<file path="src/rtl/addsub_pkg.sv">
// Shared constants and helpers for the pipelined add/subtract unit.
// The mode encoding doubles as the carry-in of the lowest slice.
package addsub_pkg;

    localparam logic MODE_ADD = 1'b0;
    localparam logic MODE_SUB = 1'b1;

    // Subtraction runs as a + ~b + 1, so the borrow is the inverted carry-out.
    function automatic logic top_bit(input logic md, input logic co);
        return (md == MODE_SUB) ? ~co : co;
    endfunction

endpackage

</file>
<file path="src/rtl/addsub_slice.sv">
// One CHUNK-bit slice of the carry chain; purely combinational.
module addsub_slice #(
    parameter int CHUNK = 4
) (
    input  logic [CHUNK-1:0] x,
    input  logic [CHUNK-1:0] y,
    input  logic             ci,
    output logic [CHUNK-1:0] s,
    output logic             co
);

    assign {co, s} = {1'b0, x} + {1'b0, y} + {{CHUNK{1'b0}}, ci};

endmodule

</file>
<file path="src/rtl/pipelined_addsub.sv">
// Pipelined W-bit add/subtract: one CHUNK-bit carry slice resolved per stage,
// in-order results after STAGES cycles, one operation accepted per cycle.
module pipelined_addsub
    import addsub_pkg::*;
#(
    parameter int W     = 8,
    parameter int CHUNK = 4
) (
    input  logic         clk,
    input  logic         rst,
    input  logic         in_valid,
    input  logic         mode,
    input  logic [W-1:0] a,
    input  logic [W-1:0] b,
    output logic         out_valid,
    output logic [W:0]   sum
);

    localparam int STAGES = W / CHUNK;

    if (W < 1 || CHUNK < 1 || CHUNK > W || (W % CHUNK) != 0) begin : g_param_chk
        $error("pipelined_addsub: need W >= 1, 1 <= CHUNK <= W and W %% CHUNK == 0");
    end

    logic [STAGES:1]              vld_q, vld_d;
    logic [STAGES:0]              vld_pipe;
    logic [STAGES-1:0][W-1:0]     acc_r, bp_r;
    logic [STAGES-1:0]            cy_r, md_r;

    assign vld_pipe = {vld_q, in_valid};

    always_comb vld_d = vld_pipe[STAGES-1:0];

    always_ff @(posedge clk) begin
        if (rst) vld_q <= '0;
        else     vld_q <= vld_d;
    end

    for (genvar gi = 0; gi < STAGES; gi++) begin : g_stage
        logic [W-1:0]     in_acc, in_bp;
        logic             in_cy, in_md;
        logic [W-1:0]     acc_d, acc_q, bp_d, bp_q;
        logic             cy_d, cy_q, md_d, md_q;
        logic [CHUNK-1:0] s;
        logic             co;

        // acc carries finished low result slices plus still-raw upper slices of A.
        if (gi == 0) begin : g_first
            assign in_acc = a;
            assign in_bp  = (mode == MODE_SUB) ? ~b : b;
            assign in_cy  = mode;
            assign in_md  = mode;
        end else begin : g_next
            assign in_acc = acc_r[gi-1];
            assign in_bp  = bp_r[gi-1];
            assign in_cy  = cy_r[gi-1];
            assign in_md  = md_r[gi-1];
        end

        addsub_slice #(.CHUNK(CHUNK)) u_slice (
            .x  (in_acc[gi*CHUNK +: CHUNK]),
            .y  (in_bp[gi*CHUNK +: CHUNK]),
            .ci (in_cy),
            .s  (s),
            .co (co)
        );

        always_comb begin
            acc_d                      = in_acc;
            acc_d[gi*CHUNK +: CHUNK]   = s;
            bp_d                       = in_bp;
            cy_d                       = co;
            md_d                       = in_md;
        end

        // Data only moves with a valid op, so bubbles leave the last result in place.
        always_ff @(posedge clk) begin
            if (rst) begin
                acc_q <= '0;
                bp_q  <= '0;
                cy_q  <= 1'b0;
                md_q  <= 1'b0;
            end else if (vld_pipe[gi]) begin
                acc_q <= acc_d;
                bp_q  <= bp_d;
                cy_q  <= cy_d;
                md_q  <= md_d;
            end
        end

        assign acc_r[gi] = acc_q;
        assign bp_r[gi]  = bp_q;
        assign cy_r[gi]  = cy_q;
        assign md_r[gi]  = md_q;
    end

    assign out_valid = vld_pipe[STAGES];
    assign sum       = {top_bit(md_r[STAGES-1], cy_r[STAGES-1]), acc_r[STAGES-1]};

    logic unused_bp;
    assign unused_bp = ^bp_r[STAGES-1];

endmodule

</file>
<file path="config.mk">
export PLATFORM = ihp-sg13g2
export DESIGN_NAME = pipelined_addsub
export DESIGN_NICKNAME = d
export VERILOG_FILES = /design/src/rtl/addsub_pkg.sv /design/src/rtl/addsub_slice.sv /design/src/rtl/pipelined_addsub.sv
export SDC_FILE = /design/constraint.sdc
export NUM_CORES = 1
export LEC_CHECK = 0
export ABC_AREA = 1
export BUFFER_PORTS_ARGS = -buffer_cell sg13g2_buf_2
export CAP_MARGIN = 15
export CORE_ASPECT_RATIO = 0.7
export CORE_MARGIN = 20
export CORE_UTILIZATION = 40
export CTS_CLUSTER_DIAMETER = 40
export DETAILED_ROUTE_END_ITERATION = 12
export GPL_TIMING_DRIVEN = 0
export HOLD_SLACK_MARGIN = 0.08
export PLACE_DENSITY = 0.71
export SLEW_MARGIN = 10
export SYNTH_ARGS = -nofsm -noshare
export SYNTH_HDL_FRONTEND = slang
export SYNTH_SLANG_ARGS = --single-unit
export TNS_END_PERCENT = 100
</file>
<file path="constraint.sdc">
create_clock -name clk -period 1.1 [get_ports clk]
set_input_delay 0.11 -clock clk [delete_from_list [all_inputs] [get_ports clk]]
set_output_delay 0.11 -clock clk [all_outputs]
set_load 0.005 [all_outputs]
</file>
# == Word level (Yosys, flattened, before mapping) ==
# Cells that the tools add are included.
# W data, S select, Z words.
# classes
add_sub_neg,4
n_mux,2
bitwise_logic,2
# op_table
cell,count
$add A4 B4 Y5,2
$add A5 B1 Y5,2
$mux W8,1
$not A8 Y8,1
$mux W1,1
$not A1 Y1,1
# totals
register_bits,30
output_inout_bits,10
word_cells,16

# == Logic depth before layout (Yosys ltp) ==
# Gate-level depths: netlist of run 1.
# logic_depth
depth_word,4
mapped_depth,9

# == Hierarchy ==
# A second synthesis of run 1 with hierarchy kept.
# hier_totals
hier_cells,159
area_unflattened_um2,2652.7
# by_module_without_submodules
module,instances,cells_each,area_each_um2
pipelined_addsub,1,111,2173.7
addsub_slice,2,24,239.5

# == Worst setup path before layout of run 1 ==
# Ideal clock, no wire load.
# synth_timing
kind,input to register
startpoint,input port mode
endpoint,register g_stage[0].acc_q[3]
setup_time_ns,0.118
t_arrival_ns,0.718
setup_slack_ns,0.264
path_stages,7
cell_sequence,buf_16 xnor2_1 xnor2_1 nor2b_2 nor3_1 nor3_2 nor2b_2
# synth_between
elab_chain_cells,3
# synth_lines
item,line,source
from (decl),pipelined_addsub.sv:12,"input logic mode,"
$mux W8,pipelined_addsub.sv:50,assign in_bp = (mode == MODE_SUB) ? ~b : b;
$add A4 B4 Y5,addsub_slice.sv:12,"assign {co, s} = {1'b0, x} + {1'b0, y} + {{CHUNK{1'b0}}, ci};"
$add A5 B1 Y5 (*),addsub_slice.sv:12,
to (signal assigned),pipelined_addsub.sv:79,acc_q <= '0;
to (signal assigned),pipelined_addsub.sv:84,acc_q <= acc_d;
to (decl),pipelined_addsub.sv:42,"logic [W-1:0] acc_d, acc_q, bp_d, bp_q;"
# Every way passes the cells marked *; elsewhere a longest branch is shown, timed or not.
# A chain may end at the register's enable or synchronous reset.

==> results of run 1 <==
[what timing repair did]
| action | 4_1_cts | 5_1_grt |
|---|---|---|
| setup buffers | 0 | 0 |
| endpoints found under the hold margin | 3 | 1 |
| endpoints found under the setup margin | 0 | 10 |
| hold buffers | 2 | 1 |
| gates resized for setup | 0 | 2 |
[flip-flops by register name, summed over array words and instances (netlist names)]
signal	flops
g_stage.md_q	2
g_stage.bp_q	4
vld_q	2
g_stage.acc_q	16
g_stage.cy_q	2
[worst register-to-register path: stages, from the launching register on]
cell	delay (ns)
dfrbpq_1	0.20
nor2_1	0.06
o21ai_1	0.14
nand2_1	0.08
nand2_1	0.07
nand2_1	0.07
nand2_1	0.04
nand2_1	0.07
nand2_1	0.05
a21oi_1	0.05
[metal layers]
metal / global-route usage / vias to the layer above
Metal5: 0 / -
Metal4: 0 / 0
Metal3: 0.0793 / 12
Metal2: 0.117 / 454
Metal1: - / 622
[cell usage after synthesis (all sizes together)]
library cell,count
a21oi,25
buf,8
dfrbpq,26
inv,17
nand2,11
nand3,1
nor2,8
nor2b,6
nor3,2
o21ai,26
tiehi,1
xnor2,14
xor2,5
[final timing paths]
check                                   startpoint                                to  cells past startpoint
hold / removal                                a[5]  g_stage[0].acc_q[5]$_SDFFE_PP0P_                      3
setup / recovery                               rst  g_stage[1].acc_q[6]$_SDFFE_PP0P_                      7
setup reg to reg  g_stage[0].acc_q[4]$_SDFFE_PP0P_  g_stage[1].acc_q[7]$_SDFFE_PP0P_                      9
hold reg to reg   g_stage[0].acc_q[1]$_SDFFE_PP0P_  g_stage[1].acc_q[1]$_SDFFE_PP0P_                      2
[power by group]
group | internal (mW) | switching (mW)
combinational | 0.125 | 0.134
sequential | 1.35 | 0.0262
clock | 0.174 | 0.209
total | 1.65 | 0.370
[stage by stage]
stage	worst slack (ns)	instances	hold WS [ns]
global route	0.00875	219	0.0880
finish	0.0971	219	0.0859
global placement	0.178	202	0.272
CTS	0.0503	218	0.0821
floorplan	0.264	175	0.166
detailed placement	0.0771	209	0.273
[logic make-up (layout without fill, tap and decap cells)]
logic type | Yosys count | in the layout | synth area share
AOI/OAI and AO/OA | 51 | 51 | 0.190
and+or+nand+nor | 28 | 28 | 0.101
DFF | 26 | 26 | 0.517
buffers and inverters | 25 | 69 | 0.0766
xor gates and xnor gates | 19 | 19 | 0.112
other | 1 | 26 | 0.00295
[cell type report]
class	count	share of cell area
Sequential cell	26	0.414
Multi-Input combinational cell	98	0.323
Timing Repair Buffer	37	0.113
Tie cell	26	0.0614
Buffer	8	0.0313
Inverter	17	0.0301
Clock buffer	5	0.0236
Clock inverter	2	0.00354
==> metrics.md, run 1 <==
| Metric | Value |
|---|---|
| PnR Total Power | `2.02 mW` |
| Core area | `~5700 sq um` |
| FF/Latch Area | `between 1000 and 1500 sq um` |
| CP Buf/Inv Count | `5` |
| CP peak stage delay | `~0.36 ns` |
| Die Width | `134 um` |
| Gp weighted congestion | `between 0.5 and 0.6` |
| Status | `finished clean` |
| Placed instance area | `just under 3000 sq um` |
| Tmin final | `roughly 1 ns` |
| Vias in the first global route | `between 1000 and 1500` |
| DR WL Metal3 | `around 2.1 mm` |
| Unique masters post-synth | `18` |
| Most frequent cells in the layout | `buf_2, o21ai_1, dfrbpq_1, tiehi, a21oi_1` |
| RSZ-0062 raised after global routing | `no` |
| CTS tree | `built` |
| Syn Inst Count | `150` |
| Ordered cell list for the critical path | `dlygate4sd3_1 > buf_2 > inv_1 > buf_1 > buf_2 > o21ai_1 > a21oi_1` |
| Crit-path leading delay family | `buffers and inverters` |
| Synth top area share | `0.517` |
| Routed len/inst | `around 21 um` |
| Synthesized area | `2460 sq um` |
| Worst EP arrival | `around 1.1 ns` |
| Worst-path maximum fanout | `8` |
| Yosys reg bits | `26` |
| Most frequent cell on the critical path | `buf_2` |
| CP endpoint kind | `flip-flop` |
| Global-route wire length before repair | `7.37 mm` |
| YS warnings | `1` |
| Top Layer Used | `Metal4` |
| DR WL Metal4 | `between 60 and 70 um` |
| Clock sink count | `26` |
| # DRC | `0` |
| Die height | `106 um` |
| IO Count | `30` |
| LEAKAGE | `roughly 180 nW` |
| Pins over their fanout limit | `0` |
| Max clock buf depth | `2` |
| Latest clock arrival within the worst-skew pair | `approximately 0.19 ns` |
| Die footprint | `around 14000 sq um` |
| Syn avg cell area | `16.4 sq um` |
| First-pass DRT Iterations | `4` |
| Hold Vio Cnt, Final | `0` |
| Endpoints failing setup | `0` |
| Slowest cell on the critical path | `dlygate4sd3_1` |
| Finished Cell Area | `between 3000 and 4000 sq um` |
| Final Max Tran Viols | `0` |
| Commonest non-fill, non-tap cell in the layout | `buf_2` |
| Tcrit/Tclk final | `0.912` |
| Max cap viols | `0` |
| Worst Skew | `0.00235 ns` |
| IO Port Bufs | `27` |
| Number of diodes | `0` |
| Fin nets | `239` |
| H-tree levels | `2` |
| Total GRT Usage | `0.0478` |
| Cell taking the most area after synthesis | `dfrbpq_1` |
| Grt total ovfl | `0` |
| Pwr per Cell Area | `roughly 660 nW/um^2` |
| Setup Crit Path Kind | `in -> reg` |
| Initial Util | `0.435` |
| Largest net degree at the start of global routing | `9` |
| Flop-to-flop setup slack | `around 0.15 ns` |
| Via count | `1088` |
| Min-delay worst type | `in -> reg` |
| Worst Max-Slew Pin Slew | `0.186 ns` |
| Setup tns final | `0 ns` |
| 1st-iter DRT viols | `35` |
| Clock root buffer | `buf_4` |
| Core Util, Final | `0.543` |
| Rows | `16` |
| N_taps | `0` |
| Post-DR vias/cell | `4.97` |
| Antenna Nets Post-Route | `0` |
| DP Wirelength | `approximately 3.7 mm` |
| Antenna violations before repair | `0` |
| Fmax achieved | `~1000 MHz` |
| Startpoint class of the critical path | `input port` |
| Top area cells in the synthesized netlist | `dfrbpq_1, o21ai_1, a21oi_1` |
| Clock transition at the registers of the reported paths | `roughly 0.05 ns` |
| CTS Buf Count | `5` |
| Final WL | `around 4.5 mm` |
| Area of the multi-input gates | `between 900 and 1000 sq um` |
| Fraction of layout cells with a size suffix above 1 | `0.196` |
| WL Metal2 | `between 2 and 2.5 mm` |
| Relative slew slack | `0.926` |
| Critical Path RT | `around 1.2 ns` |
| # fillers | `326` |
| Peak supply drop | `around 0.0035 V` |
| Sequential element share of the synthesized area | `0.517` |
| Area grow syn2layout | `24.9%` |
Power figures use the tool's default switching activity.
==> run 2, diff against run 1 <==
RECOVER_POWER = 25   (was not set)
==> run 2 against run 1 <==
- register-to-register slack is essentially flat
- die area is the same
- largest cell class unchanged
- worst hold slack is essentially flat
- via count grew 0.83%
- worst setup slack lost 0.0027 ns
- utilization shrank 0.22 points
- critical path depth is the same
- sequential share of layout area grew 0.17 points
- combinational power is essentially flat
==> metrics.md, run 2 (same netlist as run 1, synthesis figures left out) <==
| Metric | Value |
|---|---|
| Status | `finished clean` |
| Core Util, Final | `0.541 (-0.00224)` |
| # fillers | `332 (+1.8%)` |
| Placed instance area | `2940 sq um (unchanged)` |
| Clock sink count | `26 (unchanged)` |
| Largest net degree at the start of global routing | `9 (unchanged)` |
| Relative slew slack | `0.923 (-0.00279)` |
| Tcrit/Tclk final | `0.914 (+0.00248)` |
| RSZ-0062 raised after global routing | `no` |
| PnR Total Power | `2.02 mW (-0.13%)` |
| Grt total ovfl | `0 (unchanged)` |
| Sw Pwr | `0.370 mW (+0.11%)` |
| Sequential power share | `0.683 (about the same)` |
| DP Wirelength | `3.66 mm (unchanged)` |
| Pre-CTS setup slack | `0.0771 ns (unchanged)` |
| Peak supply drop | `0.00442 V (+27%)` |
| Placed cell count | `209 (unchanged)` |
| CTS Buf Count | `5 (unchanged)` |
| Sw Ratio | `0.183 (+0.000442)` |
| Clock transition at the registers of the reported paths | `0.05 ns (about the same)` |
| Setup tns final | `0 ns (unchanged)` |
| First-pass DRT Iterations | `4 (unchanged)` |
| H-tree levels | `2 (unchanged)` |
| CTS tree | `built` |
| Combinational power share | `0.127 (-0.002)` |
| Worst Max-Slew Pin Slew | `0.193 ns (+0.00700 ns)` |
| Reg with most FFs | `g_stage.acc_q` |
| Post-DR vias/cell | `5.01 (+0.83%)` |
| Die height | `106 um (unchanged)` |
| Global-route wire length before repair | `7.37 mm (unchanged)` |
| CP endpoint kind | `flip-flop` |
| Number of diodes | `0 (unchanged)` |
| Area grow syn2layout | `24.4%` |
| Worst EP arrival | `1.07 ns (about the same)` |
| N_taps | `0 (unchanged)` |
| Worst-path maximum fanout | `8 (unchanged)` |
| LEAKAGE | `175 nW (-0.33%)` |
| Latest clock arrival within the worst-skew pair | `0.19 ns (about the same)` |
| Final Max Tran Viols | `0 (unchanged)` |
| Fraction of layout cells with a size suffix above 1 | `0.164 (-0.0320)` |
| Die footprint | `14100 sq um (unchanged)` |
| Area of the multi-input gates | `992 sq um (unchanged)` |
| Worst Skew | `0.00224 ns (-0.000105 ns)` |
| Pwr per Cell Area | `659 nW/um^2 (+0.28%)` |
| Initial Util | `0.435 (unchanged)` |
| IO Count | `30 (unchanged)` |
| FF/Latch Area | `1270 sq um (unchanged)` |
| Finished Cell Area | `3060 sq um (-0.41%)` |
| Antenna Nets Post-Route | `0 (unchanged)` |
| Most frequent cells in the layout | `o21ai_1, dfrbpq_1, tiehi` |
| Setup Crit Path Kind | `in -> reg` |
| Startpoint class of the critical path | `input port` |
| IO Port Bufs | `27 (unchanged)` |
| Final WL | `4.54 mm (+0.15%)` |
| Tmin final | `1.01 ns (+0.00272 ns)` |
| Non-filler cells, final | `219 (unchanged)` |
| Routed len/inst | `20.7 um (+0.15%)` |
| Max reg flops | `16 (unchanged)` |
| Max clock buf depth | `2 (unchanged)` |
| Rows | `16 (unchanged)` |
| Total GRT Usage | `0.0478 (unchanged)` |
| 1st-iter DRT viols | `21 (-40%)` |
| Clk pwr share | `0.190 (about the same)` |
| Critical Path RT | `1.16 ns (about the same)` |
| Max cap viols | `0 (unchanged)` |
| Endpoints failing setup | `0 (unchanged)` |
| Gp weighted congestion | `0.501 (unchanged)` |
| Hold Vio Cnt, Final | `0 (unchanged)` |
| Pins over their fanout limit | `0 (unchanged)` |
| Die Width | `134 um (unchanged)` |
| Hold_ws | `0.0859 ns (+0.00000580 ns)` |
| Setup Fix Bufs, Post-CTS | `0 (unchanged)` |
| Antenna violations before repair | `0 (unchanged)` |
| Largest regs | `g_stage.acc_q: 16 flops, g_stage.bp_q: 4 flops` |
| Fin nets | `239 (unchanged)` |
| Fmax achieved | `994 MHz (-0.27%)` |
| Fin worst setup slack | `0.0943 ns (-0.00272 ns)` |
| Min-delay worst type | `in -> reg` |
| Clock root buffer | `buf_4` |
| Vias in the first global route | `1193 (unchanged)` |
| # DRC | `0 (unchanged)` |
| Core area | `5660 sq um (unchanged)` |
| Via count | `1097 (+0.83%)` |
| Int Power | `1.65 mW (-0.19%)` |
[run 2: cell count changes in the layout (fill, tap and decap cells not counted)]
| cell | delta |
|---|---|
| buf_1 | +7 |
| buf_2 | -7 |
[run 2: final cells by class]
type	instances	share of cell area
multi-input cells	98	0.324
tie cells	26	0.0616
plain buffers	8	0.0314
repair buffers	37	0.110
clock inverters	2	0.00355
inverters	17	0.0302
clock buffers	5	0.0237
flip-flops and latches	26	0.416
[run 2: final timing paths]
check	from	endpoint	slack [ns]	depth (start not counted)
min	a[5]	g_stage[0].acc_q[5]$_SDFFE_PP0P_	0.09	3
max	rst	g_stage[1].acc_q[6]$_SDFFE_PP0P_	0.09	7
max reg2reg	g_stage[0].acc_q[4]$_SDFFE_PP0P_	g_stage[1].acc_q[7]$_SDFFE_PP0P_	0.15	9
min reg2reg	g_stage[0].acc_q[1]$_SDFFE_PP0P_	g_stage[1].acc_q[1]$_SDFFE_PP0P_	0.30	2
[run 2: worst max-delay path: stages]
cell and delay (ns):
dlygate4sd3_1 0.36, buf_2 0.10, inv_1 0.08, buf_1 0.12, buf_2 0.14, o21ai_1 0.07
a21oi_1 0.09
[run 2: routing by layer]
layer,wire length [um],track usage,up-vias,share of wire
Metal1,-,-,623,-
Metal2,2390,0.117,466,0.53
Metal3,2110,0.0793,8,0.47
Metal4,38,0,0,0.0084
Metal5,0,0,-,0
[run 2: what timing repair did]
action | in CTS | in global routing
resized for setup | 0 | 2
hold buffers | 2 | 1
setup endpoints to repair | 0 | 10
hold endpoints to repair | 3 | 1
[run 2: power by group through the flow]
stage	Clock [mW]	Sequential [mW]	Combinational, mW
6_report	0.383	1.38	0.257
5_1_grt	0.428	1.38	0.291
4_1_cts	0.396	1.38	0.259
3_5_place_dp	0	1.39	0.254
3_3_place_gp	0	1.39	0.240
2_1_floorplan	0	1.39	0.172
